===== src/rtl/unary_add_pkg.sv =====
// ---------------------------------------------------------------------------
// unary_add_pkg
//   Shared definitions for the unary accumulator family: the controller state
//   encoding, default parameter values and a parameter legality check.
//   Imported by unary_popcount and unary_add_nmod.
// ---------------------------------------------------------------------------
package unary_add_pkg;

  // Default configuration: two unary lanes summed modulo 6.
  localparam int UA_DEF_N_IN  = 2;
  localparam int UA_DEF_MOD   = 6;
  localparam int UA_DEF_CNT_W = 4;

  // Controller states: wait for start, sum lanes, replay the residue.
  typedef enum logic [1:0] {
    IDLE  = 2'd0,
    ACCUM = 2'd1,
    EMIT  = 2'd2
  } ua_state_t;

  // The modulus must hold at least two values, and the lane count is kept
  // below it so a single sample can wrap the accumulator at most once.
  function automatic bit ua_params_legal(input int mod_v, input int n_in_v);
    return (mod_v >= 2) && (n_in_v >= 1) && (n_in_v <= mod_v - 1);
  endfunction

endpackage


===== src/rtl/unary_popcount.sv =====
// ---------------------------------------------------------------------------
// unary_popcount
//   Combinational count of asserted unary lanes.
//   Ports:
//     lanes_i  [N_IN-1:0]  unary lanes, one unit per asserted bit
//     count_o  [PW-1:0]    number of asserted lanes, PW = $clog2(N_IN+1)
// ---------------------------------------------------------------------------
module unary_popcount
  import unary_add_pkg::*;
#(
  parameter int N_IN = UA_DEF_N_IN,
  localparam int PW  = $clog2(N_IN + 1)
) (
  input  logic [N_IN-1:0] lanes_i,
  output logic [PW-1:0]   count_o
);

  // Simple ripple sum of the lanes; N_IN is small for unary front-ends.
  always_comb begin
    count_o = '0;
    for (int i = 0; i < N_IN; i++) begin
      count_o = count_o + PW'(lanes_i[i]);
    end
  end

endmodule


===== src/rtl/unary_add_nmod.sv =====
// ---------------------------------------------------------------------------
// unary_add_nmod
//   Unary (pulse-count) accumulator: sums N_IN unary lanes modulo MOD during
//   an operation framed by start/last, reports wrap-arounds on carry and a
//   saturating wrap counter, then replays the residue as a unary pulse train
//   on dout and closes with a one-cycle done pulse.
//
//   Configuration macro: UNARY_ADD_SAT_EN
//     defined   -> accumulator clamps at MOD-1, carry is sticky until the
//                  next start, carry_cnt counts overflowing samples
//     undefined -> modulo wrap, carry is a one-cycle pulse per wrap
//
//   Ports:
//     clk        in   1      clock, rising edge
//     rst_n      in   1      asynchronous active-low reset
//     en         in   1      clock enable; 0 freezes state/count/carry_cnt
//     start      in   1      begin an operation (IDLE only)
//     din        in   N_IN   unary lanes, accumulated in ACCUM
//     last       in   1      final din sample of the operation (ACCUM only)
//     busy       out  1      high while not IDLE
//     dout       out  1      unary replay of the residue
//     carry      out  1      wrap / overflow indication
//     carry_cnt  out  CNT_W  wraps seen in the current operation
//     done       out  1      one-cycle pulse at the end of the replay
// ---------------------------------------------------------------------------
module unary_add_nmod
  import unary_add_pkg::*;
#(
  parameter int N_IN  = UA_DEF_N_IN,
  parameter int MOD   = UA_DEF_MOD,
  parameter int CNT_W = UA_DEF_CNT_W
) (
  input  logic             clk,
  input  logic             rst_n,
  input  logic             en,
  input  logic             start,
  input  logic [N_IN-1:0]  din,
  input  logic             last,
  output logic             busy,
  output logic             dout,
  output logic             carry,
  output logic [CNT_W-1:0] carry_cnt,
  output logic             done
);

  localparam int CW = $clog2(MOD);
  localparam int PW = $clog2(N_IN + 1);

  // Constants pre-sized to the accumulator arithmetic width.
  localparam logic [CW:0]   MOD_S   = (CW + 1)'(MOD);
  localparam logic [CW-1:0] MAX_CNT = CW'(MOD - 1);

  // Refuse to elaborate with a configuration that could wrap twice a cycle.
  if (!ua_params_legal(MOD, N_IN) || (CNT_W < 1)) begin : g_bad_params
    $error("unary_add_nmod: illegal parameters MOD=%0d N_IN=%0d CNT_W=%0d",
           MOD, N_IN, CNT_W);
  end

  ua_state_t        state_q,     state_d;
  logic [CW-1:0]    count_q,     count_d;
  logic [CNT_W-1:0] carry_cnt_q, carry_cnt_d;
  logic             dout_q,      dout_d;
  logic             carry_q,     carry_d;
  logic             done_q,      done_d;

  logic [PW-1:0]    pop;
  logic [CW:0]      sum;
  logic             ovf;

  unary_popcount #(
    .N_IN (N_IN)
  ) u_popcount (
    .lanes_i (din),
    .count_o (pop)
  );

  // One extra bit keeps count+pop exact so the wrap test cannot alias.
  assign sum = {1'b0, count_q} + (CW + 1)'(pop);
  assign ovf = (sum >= MOD_S);

  // Next-state logic. Nothing advances without en; the one-cycle outputs
  // (dout, done and the carry pulse) default low so they drop while frozen.
  always_comb begin
    state_d     = state_q;
    count_d     = count_q;
    carry_cnt_d = carry_cnt_q;
    dout_d      = 1'b0;
    done_d      = 1'b0;
`ifdef UNARY_ADD_SAT_EN
    carry_d     = carry_q;
`else
    carry_d     = 1'b0;
`endif

    if (en) begin
      case (state_q)
        IDLE: begin
          if (start) begin
            state_d     = ACCUM;
            count_d     = '0;
            carry_cnt_d = '0;
            carry_d     = 1'b0;
          end
        end

        ACCUM: begin
          if (ovf) begin
`ifdef UNARY_ADD_SAT_EN
            count_d = MAX_CNT;
`else
            count_d = CW'(sum - MOD_S);
`endif
            carry_d     = 1'b1;
            carry_cnt_d = (carry_cnt_q == {CNT_W{1'b1}}) ? carry_cnt_q
                                                         : carry_cnt_q + 1'b1;
          end else begin
            count_d = CW'(sum);
          end
          // The last sample is still folded in before the replay begins.
          if (last) begin
            state_d = EMIT;
          end
        end

        EMIT: begin
          // Count the residue down one pulse per cycle; an empty residue
          // finishes immediately.
          if (count_q != '0) begin
            dout_d  = 1'b1;
            count_d = count_q - 1'b1;
          end else begin
            done_d  = 1'b1;
            state_d = IDLE;
          end
        end

        default: begin
          state_d = IDLE;
        end
      endcase
    end
  end

  // Controller state and all outputs live in one register bank; reset
  // aborts any operation immediately, discarding a pending replay.
  always_ff @(posedge clk or negedge rst_n) begin
    if (!rst_n) begin
      state_q     <= IDLE;
      count_q     <= '0;
      carry_cnt_q <= '0;
      dout_q      <= 1'b0;
      carry_q     <= 1'b0;
      done_q      <= 1'b0;
    end else begin
      state_q     <= state_d;
      count_q     <= count_d;
      carry_cnt_q <= carry_cnt_d;
      dout_q      <= dout_d;
      carry_q     <= carry_d;
      done_q      <= done_d;
    end
  end

  assign busy      = (state_q != IDLE);
  assign dout      = dout_q;
  assign carry     = carry_q;
  assign carry_cnt = carry_cnt_q;
  assign done      = done_q;

endmodule


===== config.mk =====
export PLATFORM = asap7
export DESIGN_NAME = unary_add_nmod
export DESIGN_NICKNAME = d
export VERILOG_FILES = /design/src/rtl/unary_add_pkg.sv /design/src/rtl/unary_popcount.sv /design/src/rtl/unary_add_nmod.sv
export SDC_FILE = /design/constraint.sdc
export NUM_CORES = 1
export LEC_CHECK = 0
export ABC_CLOCK_PERIOD_IN_PS = 397
export BUFFER_PORTS_ARGS = -buffer_cell BUFx2_ASAP7_75t_R
export CAP_MARGIN = 20
export CORE_ASPECT_RATIO = 1.2
export CORE_MARGIN = 1
export CORE_UTILIZATION = 40
export CORNER = TC
export DETAILED_ROUTE_END_ITERATION = 10
export HOLD_SLACK_MARGIN = 2.0
export PLACE_DENSITY = 0.63
export SYNTH_ARGS = -nofsm -noshare
export SYNTH_HDL_FRONTEND = slang
export SYNTH_SLANG_ARGS = --single-unit

===== constraint.sdc =====
# times in ps, capacitances in fF
create_clock -name clk -period 397 [get_ports clk]
set_input_delay 19.85 -clock clk [delete_from_list [all_inputs] [get_ports clk]]
set_output_delay 19.85 -clock clk [all_outputs]
set_load 2 [all_outputs]

==> results of run 1 <==
-- path summary, 6_finish.rpt --
path                                               start                        to  slack (ps)  cells after the start
worst min-delay path                                  en            dout$_DFF_PN0_           5                      2
min in group asynchronous                          rst_n    count_q[0]$_DFFE_PN0P_           7                      3
max in group asynchronous                          rst_n           carry$_DFF_PN0_         371                      3
worst max-delay path              count_q[0]$_DFFE_PN0P_  carry_cnt[2]$_DFFE_PN0P_         109                      7
worst max register to register    count_q[0]$_DFFE_PN0P_  carry_cnt[2]$_DFFE_PN0P_         109                      7
worst min register to register  carry_cnt[1]$_DFFE_PN0P_  carry_cnt[1]$_DFFE_PN0P_          65                      1
-- cell families (layout without fill, tap and decap cells) --
group | Yosys count | in the layout | share of synthesized area [%]
flip-flops | 12 | 12 | 39.2
adder cells (fa/ha/maj) | 1 | 1 | 1.76
XOR/XNOR | 2 | 2 | 2.77
buffers and inverters | 20 | 36 | 11.9
AND/OR/NAND/NOR | 19 | 19 | 16.1
AO/OA/AOI/OAI | 30 | 30 | 27.8
other | 1 | 12 | 0.377
-- routing by layer --
| metal | vias to the layer above | track usage, % |
|---|---|---|
| M1 | 331 | - |
| M2 | 442 | 9.57 |
| M3 | 34 | 10.8 |
| M4 | 12 | 1.49 |
| M5 | 0 | 2.50 |
| M6 | 0 | 0 |
| M7 | - | 0 |
-- cell usage in the layout (no fill, tap or decap), drive strengths merged --
| master | synthesis | final |
|---|---|---|
| BUF | 4 | 20 |
| INV | 16 | 16 |
| DFFASRHQN | 12 | 12 |
| TIEHI | 1 | 12 |
| OA21 | 10 | 10 |
| AO21 | 8 | 8 |
| AND2 | 4 | 4 |
| OAI21 | 4 | 4 |
| AND3 | 3 | 3 |
| AO32 | 3 | 3 |
| OR3 | 3 | 3 |
| AND4 | 3 | 3 |
| NOR2 | 2 | 2 |
| NAND2 | 2 | 2 |
| AND5 | 1 | 1 |
| AOI21 | 1 | 1 |
| NAND3 | 1 | 1 |
| AO221 | 1 | 1 |
| OA211 | 1 | 1 |
| XNOR2 | 1 | 1 |
| AOI22 | 1 | 1 |
| XOR2 | 1 | 1 |
| AO22 | 1 | 1 |
| FA | 1 | 1 |
-- final cells by class --
| cell class | instances | area [µm²] |
|---|---|---|
| flip-flops and latches | 12 | 4.55 |
| clock buffers | 3 | 0.219 |
| multi-input cells | 52 | 5.61 |
| repair buffers | 17 | 1.24 |
| tie cells | 12 | 0.525 |
| well taps | 42 | 1.22 |
| inverters | 16 | 0.744 |
| fillers | 174 | 13.4 |
-- flip-flops by register name, indices dropped and copies added, names as in the netlist --
name / cells
state_q: 2
carry: 1
done: 1
dout: 1
count_q: 3
carry_cnt: 4
-- power groups by stage --
stage	sequential, mW	combinational (mW)	clock, mW
detailed placement	0.0612	0.0856	0
global placement	0.0609	0.0853	0
finish	0.0603	0.0856	0.0192
floorplan	0.0499	0.0933	0
global route	0.0617	0.0906	0.0203
CTS	0.0603	0.0861	0.0194
-- worst reg2reg max path, stage by stage, from the launching register on --
cell and delay (ps):
DFFASRHQNx1 78, INVx1 30, FAx1 57, AOI21x1 22, OA21x2 28, OA21x2 29, NOR2x1 11, AO21x1 17
-- metrics by stage --
| stage | hold WS, ps | power [mW] |
|---|---|---|
| after global routing | 4.26 | 0.173 |
| after floorplan | -1.31 | 0.143 |
| after global placement | 25.9 | 0.146 |
| after CTS | 2.75 | 0.166 |
| final | 4.81 | 0.165 |
| after detailed placement | 26.0 | 0.147 |
-- repair_timing --
action                                  4_1_cts  5_1_grt
endpoints found under the setup margin        0        0
hold buffers                                  2        1
hold endpoints to repair                     12        1
==> summary.txt, run 1 <==
Synth
  • Synth warn: 1
  • Post-Syn Instances: 85
  • Post-synth ARST share: 100%
  • Synth top area cells: DFFASRHQNx1, OA21x2, INVx1
  • Yosys top cell area share: 39.2%
  • Synth top cells by count: INVx1, DFFASRHQNx1, OA21x2
  • Most frequent cell after synthesis: INVx1
  • Mapped cell area: 11.6 µm²
  • Flop and latch count out of synthesis: 12
  • Sequential area share after synthesis: 39.2%
  • Most area-hungry cell type in the Yosys netlist: DFFASRHQNx1
  • Unique cell type count in the Yosys netlist: 29
  • Synth Flop Type: DFFASRHQNx1
  • Syn avg cell area: 0.136 µm²

Timing
  • Worst setup margin: 109 ps
  • Final-report setup violation count: 0
  • Setup_tns: 0 ps
  • Max Clk Rate: 3480 MHz
  • Slew HR: 68.4%
  • Setup Skew: 2.63 ps
  • Fin crit period: 288 ps
  • Slew Limit Fails: 0
  • Tcrit/Tclk final: 72.5%
  • Hold Vio Cnt, Final: 0
  • RSZ-0062 raised after global routing: no
  • Worst slew pin tran: 101 ps

Power
  • Clock Power Share: 11.6%
  • Gate power share: 51.9%
  • Switch Pwr: 0.0730 mW
  • Peak supply drop: 0.00311 V
  • Leak: 9.25 nW
  • Internal Power: 0.0921 mW
  • Pwr dens: 11700 nW/µm²
  • Sw Share: 44.2%
  • Sequential share of power: 36.5%

Route
  • M2 Routed Length: 69 µm
  • Top Layer Used: M5
  • M4 wire len: 12 µm
  • WL final: 199 µm
  • Detailed Routing Iterations Pass 1: 3
  • Via-to-Cell Ratio: 5.32
  • Vias: 819
  • Drc violations: 0
  • Wire length on M3: 105 µm
  • Post-route ant nets: 0
  • Drt initial violations: 11
  • Wire per inst: 1.29 µm

Clock network
  • Clock Tree Root: BUFx2
  • Sink Count: 12
  • Reg clk slew, reported paths: 22 ps
  • Post-CTS Setup Bufs: 0
  • CTS tree: done
  • Clock latency on the worst-skew pair: 41 ps
  • CTS max path bufs: 2
  • TritonCTS Buffers: 3
  • # H-tree levels: 1
  • Cts repair resizes: 0

Critical path
  • Slowest CP cell: DFFASRHQNx1
  • Worst Path Buf+Inv: 1
  • Crit start category: register
  • Worst-path fanout max: 6
  • Path type of the worst setup path: register to register
  • Worst EP required: 421 ps
  • Crit-path cells: INVx1 -> FAx1 -> AOI21x1 -> OA21x2 -> OA21x2 -> NOR2x1 -> AO21x1
  • Data arrival, critical path: 311 ps
  • CP max stage delay: 78 ps
  • CP endpoint kind: register
  • Worst path top cell family by delay: compound AO/OA/AOI/OAI gates
  • Critical path's most frequent cell: OA21x2

Cells and area
  • Fraction of layout cells with a size suffix above 1: 36.6%
  • Non-filler instance count after layout: 154
  • Area Growth Syn to Fin: 21.8%
  • Final nets: 122
  • Cell area after layout: 14.1 µm²
  • Fin util: 51.2%
  • Diodes inserted: 0

Floorplanning
  • Starting Density: 42.1%
  • Die Width: 6.91 µm
  • Die area: 54.6 µm²
  • Core ar.: 27.6 µm²
  • Die Y: 7.90 µm
  • FP Rows: 21
  • Total I/O pin count: 15

Placement
  • DP Cell Count: 148
  • Placement Setup Slack: 111 ps
  • Port Buffers: 14
  • Post-DP HPWL: 159 µm
  • Final Wtd Congestion: 0.508
  • Area after DPL: 13.7 µm²

GRT
  • Vias in the first global route: 804
  • Gr ovfl total: 0
  • First-pass GRT wire length: 343 µm
  • GRT Util Overall: 4.98%
  • Pin count of the biggest net entering global routing: 13

Flow run
  • Total of max-cap violations: 0

Run status
  • Status: completed

Hold path
  • Class of the worst hold path: input port to register
Power figures use the tool's default switching activity.
==> inputs of run 2 (changes only) <==
Settings changed: ABC_CLOCK_PERIOD_IN_PS 397 to 290.
Clock period 397 ps to 290 ps, I/O delays scaled along.
==> summary.txt, run 2 (synthesis results as in run 1) <==
Timing
  • Fin crit period: 267 ps
  • Tcrit/Tclk final: 91.9%
  • Setup Skew: 2.82 ps
  • RSZ-0062 raised after global routing: no
  • Final-report setup violation count: 0
  • Worst slew pin tran: 102 ps
  • Hold Vio Cnt, Final: 0
  • Slew HR: 68.1%
  • Slew Limit Fails: 0
  • Setup_tns: 0 ps
  • Max Clk Rate: 3750 MHz

Critical path
  • Critical path's most frequent cell: OA21x2
  • Path type of the worst setup path: register to register
  • CP endpoint kind: register
  • Worst-path fanout max: 5
  • Slowest CP cell: DFFASRHQNx1
  • Worst r2r path cells: 7
  • CP max stage delay: 62 ps
  • Worst EP required: 316 ps
  • Worst path top cell family by delay: compound AO/OA/AOI/OAI gates
  • Data arrival, critical path: 292 ps
  • Worst Path Buf+Inv: 1
  • Crit start category: register
  • CP Depth: 7
  • Crit-path cells: INVx1 -> FAx1 -> AOI21x1 -> OA21x2 -> OA21x2 -> NOR2x1 -> AO21x1

Cells and area
  • Cell area after layout: 14.5 µm²
  • Diodes inserted: 0
  • Commonest non-fill, non-tap cell in the layout: BUFx2
  • Most frequent cells in the layout: BUFx2, INVx1, DFFASRHQNx1, TIEHIx1, OA21x2
  • Fraction of layout cells with a size suffix above 1: 38.8%
  • Storage cell area: 4.55 µm²
  • Area Growth Syn to Fin: 25.3%
  • FILL cells: 171
  • Non-filler instance count after layout: 158
  • Max FFs per register: 4
  • Final nets: 125
  • Fin util: 52.7%
  • Footprint of the multi-input gates: 5.61 µm²

Route
  • Drt initial violations: 10
  • Wire length on M3: 109 µm
  • Detailed Routing Iterations Pass 1: 2
  • Via-to-Cell Ratio: 5.54
  • Vias: 875
  • WL final: 206 µm
  • M4 wire len: 14 µm
  • Post-route ant nets: 0
  • Drc violations: 0
  • M2 Routed Length: 71 µm
  • Wire per inst: 1.30 µm

GRT
  • First-pass GRT wire length: 351 µm
  • Vias in the first global route: 831
  • GRT Util Overall: 5.11%
  • Gr ovfl total: 0
  • Pin count of the biggest net entering global routing: 13

Floorplanning
  • Core ar.: 27.6 µm²
  • Die Width: 6.91 µm
  • Die area: 54.6 µm²
  • Die Y: 7.90 µm
  • FP Rows: 21
  • Total I/O pin count: 15
  • Starting Density: 42.1%

Hold path
  • Class of the worst hold path: input port to register
  • WHS Path Cells: 3

Clock network
  • Clock latency on the worst-skew pair: 42 ps
  • Reg clk slew, reported paths: 25 ps
  • CTS tree: done
  • # H-tree levels: 1
  • Post-CTS Setup Bufs: 0
  • TritonCTS Buffers: 3
  • CTS max path bufs: 2
  • Sink Count: 12
  • Clock Tree Root: BUFx2
  • Cts repair resizes: 0
  • Hold_buf cts: 5

Run status
  • Status: completed

Power
  • Peak supply drop: 0.00409 V
  • Total design power: 0.244 mW
  • Pwr dens: 16800 nW/µm²
  • Leak: 9.73 nW

Placement
  • Final Wtd Congestion: 0.507
  • Post-DP HPWL: 157 µm
  • DP Cell Count: 149
  • Port Buffers: 14
  • Area after DPL: 13.8 µm²

Flow run
  • Total of max-cap violations: 0
[run 2: path summary, 6_finish.rpt]
kind                                          start                        to  slack (ps)
max                          count_q[0]$_DFFE_PN0P_  carry_cnt[2]$_DFFE_PN0P_          23
min                                           start  carry_cnt[3]$_DFFE_PN0P_           6
max reg2reg                  count_q[0]$_DFFE_PN0P_  carry_cnt[2]$_DFFE_PN0P_          23
min reg2reg                carry_cnt[1]$_DFFE_PN0P_  carry_cnt[1]$_DFFE_PN0P_          64
max in group asynchronous                     rst_n            done$_DFF_PN0_         254
min in group asynchronous                     rst_n  carry_cnt[3]$_DFFE_PN0P_          17
[run 2: worst reg2reg max path, stage by stage, from the launching register on]
cell and delay, ps:
DFFASRHQNx1 62, INVx1 23, FAx1 57, AOI21x1 22
OA21x2 28, OA21x2 29, NOR2x1 11, AO21x1 18
[run 2: metrics by stage]
stage | setup slack (ps) | hold slack [ps]
after global routing | 15.5 | 4.98
after floorplan | 18.2 | -6.66
final | 23.4 | 5.96
after CTS | 23.9 | 4.50
after detailed placement | 26.1 | 21.0
after global placement | 31.5 | 20.5
[run 2: final cells by class]
cell class,count,share of cell area [%]
clock buffers,4,2.71
inverters,16,5.12
multi-input cells,52,38.7
flip-flops and latches,12,31.3
well taps,42,8.43
tie cells,12,3.61
repair buffers,20,10.1
[run 2: where the power goes]
part / internal (mW) / switching (mW)
clock network: 0.0221 / 0.0173
registers: 0.0545 / 0.0255
logic: 0.0637 / 0.0608
total: 0.140 / 0.104
[run 2: layer usage]
| layer | GRT usage (%) | part of all wire, % |
|---|---|---|
| M7 | 0 | 0 |
| M6 | 0 | 0 |
| M5 | 2.42 | 4.9 |
| M4 | 1.57 | 6.8 |
| M3 | 11.4 | 53 |
| M2 | 9.50 | 34 |
==> inputs of run 3 (changes only) <==
Settings changed: ABC_CLOCK_PERIOD_IN_PS 290 to 220, PLACE_DENSITY 0.63 to 0.65.
Clock period 290 ps to 220 ps, I/O delays scaled along.
==> summary.txt, run 3 (synthesis results as in run 1) <==
Route
  • Wire length on M3: 105 µm
  • M2 Routed Length: 82 µm
  • Detailed Routing Iterations Pass 1: 2
  • M4 wire len: 13 µm
  • Post-route ant nets: 0
  • Drt initial violations: 12
  • Top Layer Used: M5
  • WL final: 208 µm
  • Via-to-Cell Ratio: 5.18
  • Drc violations: 0
  • Vias: 875
  • Wire per inst: 1.23 µm

Critical path
  • Worst EP required: 245 ps
  • CP endpoint kind: register
  • Slowest CP cell: DFFASRHQNx1
  • Worst path top cell family by delay: compound AO/OA/AOI/OAI gates
  • Worst r2r path cells: 7
  • Path type of the worst setup path: register to register
  • Critical path's most frequent cell: OA21x2
  • Crit-path cells: INVx2 -> FAx1 -> AOI21x1 -> OA21x2 -> OA21x2 -> NOR2x1 -> AO21x1
  • Data arrival, critical path: 275 ps
  • CP max stage delay: 66 ps
  • Worst Path Buf+Inv: 1
  • Crit start category: register
  • Worst-path fanout max: 5
  • CP Depth: 7

Floorplanning
  • Total I/O pin count: 15
  • Starting Density: 42.1%
  • Die area: 54.6 µm²
  • Core ar.: 27.6 µm²
  • FP Rows: 21
  • Die Y: 7.90 µm
  • Die Width: 6.91 µm

Timing
  • Tcrit/Tclk final: 114%
  • Hold Vio Cnt, Final: 0
  • Max Clk Rate: 4000 MHz
  • Setup_tns: -145 ps
  • Setup Skew: 2.83 ps
  • Slew Limit Fails: 0
  • Worst slew pin tran: 92.0 ps
  • RSZ-0062 raised after global routing: yes
  • Final-report setup violation count: 7
  • Fin crit period: 250 ps
  • Worst setup margin: -30.1 ps
  • Slew HR: 71.3%

Cells and area
  • Diodes inserted: 0
  • Commonest non-fill, non-tap cell in the layout: BUFx2
  • Area Growth Syn to Fin: 35.1%
  • Final nets: 136
  • Most frequent cells in the layout: BUFx2, INVx1, DFFASRHQNx1, TIEHIx1, OA21x2
  • FILL cells: 164
  • Max FFs per register: 4
  • Fraction of layout cells with a size suffix above 1: 44.9%

Clock network
  • Reg clk slew, reported paths: 24 ps
  • CTS max path bufs: 2
  • Clock Tree Root: BUFx2
  • CTS tree: done
  • Sink Count: 12
  • Clock latency on the worst-skew pair: 41 ps
  • # H-tree levels: 1
  • TritonCTS Buffers: 3
  • Post-CTS Setup Bufs: 0
  • Cts repair resizes: 0

Hold path
  • Class of the worst hold path: input port to register
  • WHS Path Cells: 3

Flow run
  • Total of max-cap violations: 0

GRT
  • First-pass GRT wire length: 356 µm
  • Gr ovfl total: 0
  • Vias in the first global route: 869
  • GRT Util Overall: 5.07%
  • Pin count of the biggest net entering global routing: 13

Placement
  • Final Wtd Congestion: 0.495
  • Port Buffers: 14
  • Post-DP HPWL: 164 µm
  • Placement Setup Slack: -27.0 ps

Run status
  • Status: complete, but fails checks
  • Failing checks: negative setup slack

Power
  • Leak: 11.7 nW
  • Peak supply drop: 0.00809 V
  • Pwr dens: 22900 nW/µm²
[run 3: changes by cell type in the layout (fill, tap and decap cells not counted)]
cell	before	now
BUFx3	1	8
BUFx6f	0	3
BUFx2	22	23
INVx1	15	14
INVx2	0	1
[run 3: worst reg2reg max path, stage delays in order, from the launching register on]
cell         delay (ps)
DFFASRHQNx1          66
INVx2                14
FAx1                 50
AOI21x1              22
OA21x2               26
OA21x2               29
NOR2x1               11
AO21x1               16
[run 3: layer usage]
metal  vias to the layer above  GRT usage [%]
M7                           -              0
M5                           0           1.77
M1                         360              -
M3                          45           10.9
M4                           8           1.49
M2                         462           10.5
M6                           0              0
[run 3: area by class of cell]
| type | count | area (µm²) | area share, % |
|---|---|---|---|
| clock buffers | 4 | 0.394 | 2.51 |
| inverters | 16 | 0.758 | 4.84 |
| multi-input cells | 52 | 5.61 | 35.8 |
| flip-flops and latches | 12 | 4.55 | 29.1 |
| well taps | 42 | 1.22 | 7.82 |
| tie cells | 12 | 0.525 | 3.35 |
| repair buffers | 31 | 2.60 | 16.6 |
[run 3: path summary, 6_finish.rpt]
path / startpoint / to / slack, ps
min reg2reg: carry_cnt[3]$_DFFE_PN0P_ / carry_cnt[3]$_DFFE_PN0P_ / 64
min in group asynchronous: rst_n / count_q[0]$_DFFE_PN0P_ / 13
max: count_q[0]$_DFFE_PN0P_ / carry_cnt[2]$_DFFE_PN0P_ / -30
max in group asynchronous: rst_n / carry_cnt[0]$_DFFE_PN0P_ / 188
max reg2reg: count_q[0]$_DFFE_PN0P_ / carry_cnt[2]$_DFFE_PN0P_ / -30
min: start / carry_cnt[3]$_DFFE_PN0P_ / 3
[run 3: repair_timing]
action | CTS | global route
pin swaps | 3 | 1
hold buffers | 6 | 0
endpoints found under the setup margin | 7 | 7
endpoints found under the hold margin | 15 | 0
[run 3: metrics by stage]
stage          hold WS, ps  power (mW)  std cells  instance area [µm²]  utilization, %
2_1_floorplan        -10.2       0.260         96                 12.1               -
3_3_place_gp          16.7       0.304        159                 14.8            53.8
3_5_place_dp          17.0       0.305        159                 14.8            53.8
4_1_cts               2.68       0.360        169                 15.7            56.8
5_1_grt               3.52       0.372        169                 15.7            56.8
6_report              2.70       0.359        169                 15.7            56.8
[run 3: report_power, final]
group	switching (mW)	internal [mW]	total (mW)
Sequential	0.0128	0.0718	0.0845
Clock	0.0221	0.0291	0.0512
Combinational	0.108	0.115	0.223
